## src/rtl/branch_resolve_ctrl_pkg.sv

```systemverilog
// Shared type codes, comparator opcodes and forwarding selects for the branch resolve controller.
// The `ALUSub/`ALUSubZero/`BR_*/`FWD_* macros mirror the core's define set; RTL uses the localparams.
`ifndef BRANCH_RESOLVE_CTRL_DEFS
`define BRANCH_RESOLVE_CTRL_DEFS
`define ALUSub     4'b0110
`define ALUSubZero 4'b0111
`define BR_BEQ     3'd0
`define BR_BNE     3'd1
`define BR_BGEZ    3'd2
`define BR_BGTZ    3'd3
`define BR_BLEZ    3'd4
`define BR_BLTZ    3'd5
`define FWD_RF     2'd0
`define FWD_MEM    2'd1
`define FWD_WB     2'd2
`endif

package branch_resolve_ctrl_pkg;

  localparam logic [3:0] ALU_SUB      = `ALUSub;
  localparam logic [3:0] ALU_SUB_ZERO = `ALUSubZero;

  localparam logic [2:0] BR_BEQ  = `BR_BEQ;
  localparam logic [2:0] BR_BNE  = `BR_BNE;
  localparam logic [2:0] BR_BGEZ = `BR_BGEZ;
  localparam logic [2:0] BR_BGTZ = `BR_BGTZ;
  localparam logic [2:0] BR_BLEZ = `BR_BLEZ;
  localparam logic [2:0] BR_BLTZ = `BR_BLTZ;

  localparam logic [1:0] FWD_RF  = `FWD_RF;
  localparam logic [1:0] FWD_MEM = `FWD_MEM;
  localparam logic [1:0] FWD_WB  = `FWD_WB;

  typedef enum logic [1:0] {
    ST_IDLE    = 2'd0,
    ST_STALL   = 2'd1,
    ST_RESOLVE = 2'd2
  } state_e;

  // Only the two-register compares read rt; the sign tests compare rs against zero.
  function automatic logic uses_rt(input logic [2:0] br_type);
    return (br_type == BR_BEQ) || (br_type == BR_BNE);
  endfunction

endpackage

```

## src/rtl/branch_resolve_ctrl_cond.sv

```systemverilog
// branch_cond_eval: maps branch type and comparator flags to the taken decision and comparator opcode.
module branch_cond_eval
  import branch_resolve_ctrl_pkg::*;
(
  input  logic [2:0] br_type,
  input  logic       zero,
  input  logic       sign,
  output logic       taken,
  output logic [3:0] aluc
);

  always_comb begin
    taken = 1'b0;
    aluc  = ALU_SUB;
    case (br_type)
      BR_BEQ:  taken = zero;
      BR_BNE:  taken = !zero;
      BR_BGEZ: begin taken = !sign;          aluc = ALU_SUB_ZERO; end
      BR_BGTZ: begin taken = !sign && !zero; aluc = ALU_SUB_ZERO; end
      BR_BLEZ: begin taken = sign || zero;   aluc = ALU_SUB_ZERO; end
      BR_BLTZ: begin taken = sign;           aluc = ALU_SUB_ZERO; end
      default: ;
    endcase
  end

endmodule

```

## src/rtl/branch_resolve_ctrl.sv

```systemverilog
// ID-stage branch controller: hazard stalls, operand forwarding select and PC redirect/IF flush.
// Optional statistics counters are built only when BRANCH_STATS_EN is defined.
module branch_resolve_ctrl
  import branch_resolve_ctrl_pkg::*;
#(
  parameter int STALL_W = 2,
  parameter int CNT_W   = 32
) (
  input  logic             clk,
  input  logic             rst,
  input  logic             br_valid,
  input  logic [2:0]       br_type,
  input  logic [4:0]       rs_addr,
  input  logic [4:0]       rt_addr,
  input  logic             ex_wreg,
  input  logic             ex_mem2reg,
  input  logic [4:0]       ex_waddr,
  input  logic             mem_wreg,
  input  logic             mem_mem2reg,
  input  logic [4:0]       mem_waddr,
  input  logic             zero,
  input  logic             sign,
  output logic [3:0]       aluc,
  output logic [1:0]       fwd_a,
  output logic [1:0]       fwd_b,
  output logic             stall,
  output logic             pc_src,
  output logic             flush_if,
  output logic [CNT_W-1:0] stat_br,
  output logic [CNT_W-1:0] stat_taken,
  output logic [CNT_W-1:0] stat_stall
);

  state_e             state_q, state_d;
  logic [STALL_W-1:0] cnt_q, cnt_d;
  logic               wb_wreg_q, wb_wreg_d;
  logic [4:0]         wb_waddr_q, wb_waddr_d;

  logic       rt_used, ex_dep, mem_dep;
  logic [1:0] need;
  logic       stall_c, resolve, taken;
  logic [3:0] cond_aluc;
  logic       mem_fwd_ok, wb_fwd_ok;
  logic [1:0] sel_a, sel_b;

  branch_cond_eval u_cond (
    .br_type (br_type),
    .zero    (zero),
    .sign    (sign),
    .taken   (taken),
    .aluc    (cond_aluc)
  );

  assign rt_used = uses_rt(br_type);
  assign ex_dep  = ex_wreg && (ex_waddr != 5'd0) &&
                   ((ex_waddr == rs_addr) || (rt_used && (ex_waddr == rt_addr)));
  assign mem_dep = mem_wreg && (mem_waddr != 5'd0) &&
                   ((mem_waddr == rs_addr) || (rt_used && (mem_waddr == rt_addr)));

  // An EX load needs two cycles to reach WB; an EX ALU result or a MEM load needs one.
  always_comb begin
    need = 2'd0;
    if (ex_dep && ex_mem2reg)
      need = 2'd2;
    else if (ex_dep || (mem_dep && mem_mem2reg))
      need = 2'd1;
  end

  always_comb begin
    state_d = state_q;
    cnt_d   = cnt_q;
    stall_c = 1'b0;
    resolve = 1'b0;
    case (state_q)
      ST_IDLE: begin
        if (br_valid) begin
          if (need == 2'd0) begin
            resolve = 1'b1;
          end else begin
            stall_c = 1'b1;
            cnt_d   = STALL_W'(need - 2'd1);
            state_d = (need == 2'd2) ? ST_STALL : ST_RESOLVE;
          end
        end
      end
      ST_STALL: begin
        if (!br_valid) begin
          state_d = ST_IDLE;
          cnt_d   = '0;
        end else begin
          stall_c = 1'b1;
          cnt_d   = cnt_q - STALL_W'(1);
          if (cnt_q <= STALL_W'(1))
            state_d = ST_RESOLVE;
        end
      end
      ST_RESOLVE: begin
        resolve = br_valid;
        state_d = ST_IDLE;
        cnt_d   = '0;
      end
      default: begin
        state_d = ST_IDLE;
        cnt_d   = '0;
      end
    endcase
  end

  // WB-stage producer is simply last cycle's MEM-stage write.
  assign wb_wreg_d  = mem_wreg;
  assign wb_waddr_d = mem_waddr;

  always_ff @(posedge clk or posedge rst) begin
    if (rst) begin
      state_q    <= ST_IDLE;
      cnt_q      <= '0;
      wb_wreg_q  <= 1'b0;
      wb_waddr_q <= 5'd0;
    end else begin
      state_q    <= state_d;
      cnt_q      <= cnt_d;
      wb_wreg_q  <= wb_wreg_d;
      wb_waddr_q <= wb_waddr_d;
    end
  end

  assign mem_fwd_ok = mem_wreg && !mem_mem2reg && (mem_waddr != 5'd0);
  assign wb_fwd_ok  = wb_wreg_q && (wb_waddr_q != 5'd0);

  always_comb begin
    sel_a = FWD_RF;
    if (mem_fwd_ok && (mem_waddr == rs_addr))
      sel_a = FWD_MEM;
    else if (wb_fwd_ok && (wb_waddr_q == rs_addr))
      sel_a = FWD_WB;
    sel_b = FWD_RF;
    if (rt_used) begin
      if (mem_fwd_ok && (mem_waddr == rt_addr))
        sel_b = FWD_MEM;
      else if (wb_fwd_ok && (wb_waddr_q == rt_addr))
        sel_b = FWD_WB;
    end
  end

  // Reset gates the outputs directly so a mid-stall reset releases the pipeline at once.
  assign stall    = stall_c && !rst;
  assign pc_src   = resolve && taken && !rst;
  assign flush_if = resolve && taken && !rst;
  assign fwd_a    = (resolve && !rst) ? sel_a : FWD_RF;
  assign fwd_b    = (resolve && !rst) ? sel_b : FWD_RF;
  assign aluc     = (br_valid && !rst) ? cond_aluc : ALU_SUB;

`ifdef BRANCH_STATS_EN
  logic [CNT_W-1:0] stat_br_q, stat_br_d;
  logic [CNT_W-1:0] stat_taken_q, stat_taken_d;
  logic [CNT_W-1:0] stat_stall_q, stat_stall_d;

  always_comb begin
    stat_br_d    = stat_br_q + CNT_W'(resolve);
    stat_taken_d = stat_taken_q + CNT_W'(resolve && taken);
    stat_stall_d = stat_stall_q + CNT_W'(stall_c);
  end

  always_ff @(posedge clk or posedge rst) begin
    if (rst) begin
      stat_br_q    <= '0;
      stat_taken_q <= '0;
      stat_stall_q <= '0;
    end else begin
      stat_br_q    <= stat_br_d;
      stat_taken_q <= stat_taken_d;
      stat_stall_q <= stat_stall_d;
    end
  end

  assign stat_br    = stat_br_q;
  assign stat_taken = stat_taken_q;
  assign stat_stall = stat_stall_q;
`else
  assign stat_br    = '0;
  assign stat_taken = '0;
  assign stat_stall = '0;
`endif

endmodule

```

## config.mk

```make
export PLATFORM = ihp-sg13g2
export DESIGN_NAME = branch_resolve_ctrl
export DESIGN_NICKNAME = d
export VERILOG_FILES = /design/src/rtl/branch_resolve_ctrl_pkg.sv /design/src/rtl/branch_resolve_ctrl_cond.sv /design/src/rtl/branch_resolve_ctrl.sv
export SDC_FILE = /design/constraint.sdc
export NUM_CORES = 1
export LEC_CHECK = 0
export ABC_AREA = 1
export BUFFER_PORTS_ARGS = -buffer_cell sg13g2_buf_2
export CAP_MARGIN = 15
export CORE_MARGIN = 25
export CORE_UTILIZATION = 24
export DETAILED_ROUTE_END_ITERATION = 16
export SETUP_SLACK_MARGIN = 0.02
export SYNTH_ARGS = -nofsm -noshare
export SYNTH_HDL_FRONTEND = slang
export SYNTH_SLANG_ARGS = --single-unit
```

## constraint.sdc

```tcl
create_clock -name clk -period 4.1 [get_ports clk]
set_input_delay 1.23 -clock clk [delete_from_list [all_inputs] [get_ports clk]]
set_output_delay 1.23 -clock clk [all_outputs]
set_load 0.01 [all_outputs]
```

Word level (Yosys, flattened, before mapping)
Index checks and enable logic that the tools add are counted.
{"block": "totals", "ff_bits": 10, "out_inout_bits": 107, "elab_cells": 92}
{"block": "classes", "add_sub_neg": 2, "n_lt_le_gt_ge": 1, "n_eq_ne": 17, "n_mux": 29, "reduce_logical": 39}
{"op": "$mux W2", "count": 16}
{"op": "$eq A5 B5 Y1", "count": 6}
{"op": "$logic_and A1 B1 Y1", "count": 21}
{"op": "$reduce_bool A5 Y1", "count": 3}
{"op": "$pmux W2 S2", "count": 2}
{"op": "$mux W1", "count": 7}
{"op": "$eq A3 B2 Y1 const B", "count": 2}
{"op": "$eq A3 B3 Y1 const B", "count": 2}
{"op": "$pmux W1 S6", "count": 1}
{"op": "$logic_or A1 B1 Y1", "count": 5}
{"op": "$eq A2 B2 Y1 const B", "count": 2}
{"op": "$logic_not A1 Y1", "count": 4}
{"op": "$logic_not A2 Y1", "count": 2}
{"op": "$mux W4", "count": 1}
{"op": "$ne A2 B2 Y1 const B", "count": 2}
{"op": "$pmux W1 S2", "count": 2}
{"op": "$reduce_or A4 Y1", "count": 1}
{"op": "$sub A2 B1 Y2 const B", "count": 2}
{"op": "$eq A3 B1 Y1 const B", "count": 1}
{"op": "$logic_not A3 Y1", "count": 1}
{"op": "$ne A3 B3 Y1 const B", "count": 1}
{"op": "$reduce_and A3 Y1", "count": 1}
{"op": "$eq A2 B1 Y1 const B", "count": 1}
{"op": "$le A2 B1 Y1 const B", "count": 1}
{"op": "$reduce_and A2 Y1", "count": 1}

Depth between registers and ports, before layout
{"block": "logic_depth", "ltp_word": 15, "mapped_depth": 11, "mapped_depth_nobuf": 10}

By module
From an unflattened synthesis, not the netlist that was laid out.
{"block": "hier_totals", "cells_unflattened": 261, "hier_area_um2": 2603.6}
{"module": "branch_resolve_ctrl", "n_inst": 1, "cells_per_inst": 243, "area_per_inst_um2": 2454.8}
{"module": "branch_cond_eval", "n_inst": 1, "cells_per_inst": 18, "area_per_inst_um2": 148.8}

Worst setup path after synthesis
Ideal clock, no wire load.
{"block": "synth_timing", "kind": "input port to output port", "from": "in mem_waddr[4]", "to": "out pc_src", "t_arrival_ps": 1966, "required_ps": 2870, "slack_ps": 904, "path_stages": 10, "path_buffers": 1, "cell_sequence": "nor4_1 > nand2b_1 > nand2_1 > nor2_1 > nand2_2 > nand2_2 > nand2b_2 > nand2_2 > a21oi_1 > buf_1"}
{"block": "synth_between", "elab_chain_len": 14, "word_cells_on_any_way": 17, "classes_between": "2 x eq/ne; 5 x mux; 10 x reduce/logical"}
{"item": "start, declared", "line": "branch_resolve_ctrl.sv:20", "rtl": "input logic [4:0] mem_waddr,"}
{"item": "$eq A5 B5 Y1", "line": "branch_resolve_ctrl.sv:58", "rtl": "((mem_waddr == rs_addr) || (rt_used && (mem_waddr == rt_addr)));"}
{"item": "$logic_and A1 B1 Y1", "line": "branch_resolve_ctrl.sv:58"}
{"item": "$logic_or A1 B1 Y1", "line": "branch_resolve_ctrl.sv:58"}
{"item": "$logic_and A1 B1 Y1 (*)", "line": "branch_resolve_ctrl.sv:57", "rtl": "assign mem_dep = mem_wreg && (mem_waddr != 5'd0) &&"}
{"item": "$logic_and A1 B1 Y1 (*)", "line": "branch_resolve_ctrl.sv:65", "rtl": "else if (ex_dep || (mem_dep && mem_mem2reg))"}
{"item": "$logic_or A1 B1 Y1 (*)", "line": "branch_resolve_ctrl.sv:65"}
{"item": "$mux W1 (*)", "line": "branch_resolve_ctrl.sv:65"}
{"item": "$mux W2 (*)", "line": "branch_resolve_ctrl.sv:63", "rtl": "if (ex_dep && ex_mem2reg)"}
{"item": "$logic_not A2 Y1 (*)", "line": "branch_resolve_ctrl.sv:77", "rtl": "if (need == 2'd0) begin"}
{"item": "$mux W1 (*)", "line": "branch_resolve_ctrl.sv:77"}
{"item": "$mux W1 (*)", "line": "branch_resolve_ctrl.sv:76", "rtl": "if (br_valid) begin"}
{"item": "$pmux W1 S2 (*)", "line": "branch_resolve_ctrl.sv:74", "rtl": "case (state_q)"}
{"item": "$logic_and A1 B1 Y1 (*) (2 in series)"}
{"item": "end, declared", "line": "branch_resolve_ctrl.sv:27", "rtl": "output logic pc_src,"}
Mark *: on every way between the ends. The rest lies on a longest branch, timed or not.

Worst setup path in the final report
{"block": "layout_timing", "from": "in mem_waddr[3]", "to": "out flush_if"}
{"block": "layout_between", "elab_chain_len": 14, "word_cells_on_any_way": 17, "classes_between": "2 x eq/ne; 5 x mux; 10 x reduce/logical"}
{"item": "$eq A5 B5 Y1", "line": "branch_resolve_ctrl.sv:58"}
{"item": "$logic_and A1 B1 Y1", "line": "branch_resolve_ctrl.sv:58"}
{"item": "$logic_or A1 B1 Y1", "line": "branch_resolve_ctrl.sv:58"}
{"item": "$logic_and A1 B1 Y1 (*)", "line": "branch_resolve_ctrl.sv:57"}
{"item": "$logic_and A1 B1 Y1 (*)", "line": "branch_resolve_ctrl.sv:65"}
{"item": "$logic_or A1 B1 Y1 (*)", "line": "branch_resolve_ctrl.sv:65"}
{"item": "$mux W1 (*)", "line": "branch_resolve_ctrl.sv:65"}
{"item": "$mux W2 (*)", "line": "branch_resolve_ctrl.sv:63"}
{"item": "$logic_not A2 Y1 (*)", "line": "branch_resolve_ctrl.sv:77"}
{"item": "$mux W1 (*)", "line": "branch_resolve_ctrl.sv:77"}
{"item": "$mux W1 (*)", "line": "branch_resolve_ctrl.sv:76"}
{"item": "$pmux W1 S2 (*)", "line": "branch_resolve_ctrl.sv:74"}
{"item": "$logic_and A1 B1 Y1 (*) (2 in series)", "line": "branch_resolve_ctrl.sv:148", "rtl": "assign flush_if = resolve && taken && !rst;"}
{"item": "end, declared", "line": "branch_resolve_ctrl.sv:28", "rtl": "output logic flush_if,"}
Marks and branches as above.

==> results.md <==
- Drt pass-1 iters: 4
- Clock share of power: 19.1%
- Final Skew: a little under 0.00009 ns
- Worst-path cell chain: buf_2 -> nor4_1 -> nand2b_1 -> nand2_1 -> nor2_1 -> nand2_2 -> nand2_2 -> nand2b_2 -> nand2_2 -> a21oi_1 -> buf_2
- Clock root buffer: buf_4
- Hold WC Path Type: flip-flop to flip-flop
- Internal cell power: ~180 µW
- Final hold viol count: 0
- Via density: 3.90
- Sequential share of the synthesized area: ~20%
- Crit end category: output pin
- Setup tns final: 0 ns
- Layout cell share with drive strength beyond 1: between 10% and 20%
- Yosys reg bits: 10
- NumNets Final: between 300 and 400
- Final Slew Violations: 0
- # rows: 26
- Synth warn: 1
- Post-synthesis compound-gate area fraction: under 10%
- Relative slew slack: between 90 and 100%
- CP top delay family: simple AND/OR/NAND/NOR gates
- Resized cells post-CTS: 0
- Reg power frac: a little over half
- Area contributors post-synth: buf_1, dfrbpq_1, xnor2_1, nand2_1, xor2_1
- Initial Util: between 20% and 30%
- Max Cap Violations: 0
- Core footprint: 9860 µm²
- Final period utilization: 81.4%
- Data arrival time of the critical path: approximately 2.1 ns
- Synth area leader: buf_1
- Post-Synthesis Cell Area: about 2400 µm²
- Mux share of post-synthesis cell area: 0%
- Global route overflow: 0
- Netlist cell types: 24
- Post-synth top cells: buf_1, nand2_1, nor2_1, xnor2_1, inv_1
- Share of the synthesized area in the top cell type: 29.6%
- CTS buffer count: 3
- Htree depth: 1
- Mapped Cells: roughly 240
- Simple-gate share of the synthesized area: roughly a quarter
- Dpl cells: 274
- Maximum buffer depth of the clock tree: 2
- Vias: around 1,100
- Mapped Avg Cell Area: roughly 10 µm²
- Initial antenna violation count: 0
- Layout area overhead: 15.6%
- Largest family of logic cells by synthesized area: buffers and inverters
- Worst hold slack: approximately 0.3 ns
- Placed inst area: ~2800 µm²
- Total power: about 260 µW
- DRT Metal2 WL: between 3 and 4 mm
- TritonCTS clock tree: built
- Residual DRC count: 0
- Max IR drop VDD: roughly 0.00064 V
- Max-fanout violation count: 0
- Fill count: a little over 700
- Critical Path Source Type: input pin
- Max stage delay cell, worst path: nor4_1
- CP dominant cell by count: nand2_2
- RSZ-0062 raised after global routing: no
- Crit-path max FO: 5
- Hold Buf Count CTS: 0
- First-pass GRT wire length: between 9 and 10 mm
- Dpl ws: 0.767 ns
- Antenna diodes: 0
- Worst Tran Pin Value: between 0.2 and 0.25 ns
- Final Setup Violations: 0
- P per Cell Area: between 90 and 100 nW/µm²
- Top-count cell post-synth: buf_1
- N_taps: 0
- Top FF cell, synth: dfrbpq_1
- LEAKAGE: about 440 nW
- Final instance area: between 2000 and 3000 µm²
- Chip Width: 151 µm
- Bufs and invs on worst path: 2
- IO Port Bufs: 39
- Drt wl/cell: 26.2 µm
- Metal3 Wirelength: 3.39 mm
- Overall global routing resource usage: 4.09%
- CP max stage delay: roughly 0.16 ns
- CP Class: input pin to output pin
- Fmax: ~300 MHz
- Post-synthesis xor/xnor area fraction: between 10% and 20%
- WP data required: about 2.9 ns
- Tmin final: around 3.3 ns
- Status: completed
- DP HPWL: 6.74 mm
- Die ar.: between 20,000 and 25,000 µm²
- Post-Layout Cell Count: around 280
- Top Layer Used: Metal4
- Part of the power in combinational logic: about 28%
- Worst setup margin: between 0.7 and 0.8 ns
- I/O pin count: about 140
- Reg clk slew, reported paths: ~0.040 ns
- Largest net degree at the start of global routing: 9
- Final antenna-violating net count: 0
- Setup Buffers After CTS: 0
- Clock latency on the worst-skew pair: 0.17 ns
- Routability cong.: about 0.56
- Final Core Density: between 20% and 30%
- Vias in the first global route: about 1,300
- Metal4 wire len: between 20 and 25 µm
- Routed wire length: between 7 and 8 mm
- Vert. Die Dim: 151 µm
- DR iter-0 viols: between 50 and 60
- Switching Fraction: 28.2%
- Sink Count: 10
- Psw: 72.8 µW
flip-flops by register name, indices dropped and copies added (netlist names):
name and flops:
cnt_q 2, state_q 2, wb_waddr_q 5, wb_wreg_q 1
worst paths after layout:
check	start	to	slack, ns	cells after the start
min in group asynchronous	rst	wb_waddr_q[4]$_DFF_PP0_	1.32	2
max	mem_waddr[3]	flush_if	0.76	11
min reg2reg	cnt_q[0]$_DFFE_PP0P_	cnt_q[0]$_DFFE_PP0P_	0.30	2
max reg2reg	state_q[0]$_DFFE_PP0P_	cnt_q[1]$_DFFE_PP0P_	3.21	5
max in group asynchronous	rst	wb_wreg_q$_DFF_PP0_	2.47	3
min	cnt_q[0]$_DFFE_PP0P_	cnt_q[0]$_DFFE_PP0P_	0.30	2
cell type report:
cell class | instances | area [µm²] | share of cell area [%]
inverters | 12 | 65.3 | 2.31
repair buffers | 40 | 361 | 12.7
clock buffers | 3 | 43.5 | 1.54
flip-flops and latches | 10 | 490 | 17.3
tie cells | 99 | 719 | 25.4
multi-input cells | 113 | 1150 | 40.7
logic make-up (layout without fill, tap and decap cells):
group,Yosys count,count (layout)
xor gates and xnor gates,29,29
and+or+nand+nor,74,74
DFF,10,10
other,2,99
AOI/OAI and AO/OA,10,10
buffers and inverters,112,55
worst reg2reg max path: cells and delay by family, from the launching register on:
kind | cells | stage delay (ns)
and+or+nand+nor | 3 | 0.41
AOI/OAI and AO/OA | 1 | 0.11
DFF | 1 | 0.21
buffers and inverters | 1 | 0.04
metal layers:
metal	up-vias	track usage (%)
Metal1	624	-
Metal4	0	0
Metal2	451	9.91
Metal3	6	6.78
Metal5	-	0
cell usage in the layout, fill, tap and decap left out, drive strengths merged:
cell type,count
nor4,2
xnor2,19
inv,12
nor3,5
a221oi,1
nand4,3
dfrbpq,10
tielo,97
a22oi,1
xor2,10
nor2,20
o21ai,3
tiehi,2
nand2b,4
nand2,29
nand3,6
nor2b,5
buf,43
a21oi,4
a21o,1
power by group through the flow:
stage	Combinational (mW)	Sequential (mW)	Clock, mW
final	0.0732	0.135	0.0493
after global routing	0.0841	0.136	0.0522
after global placement	0.0664	0.137	0
after CTS	0.0671	0.135	0.0491
after floorplan	0.0627	0.136	0
after detailed placement	0.0669	0.137	0
No activity file was read; power rests on OpenSTA's default activity.
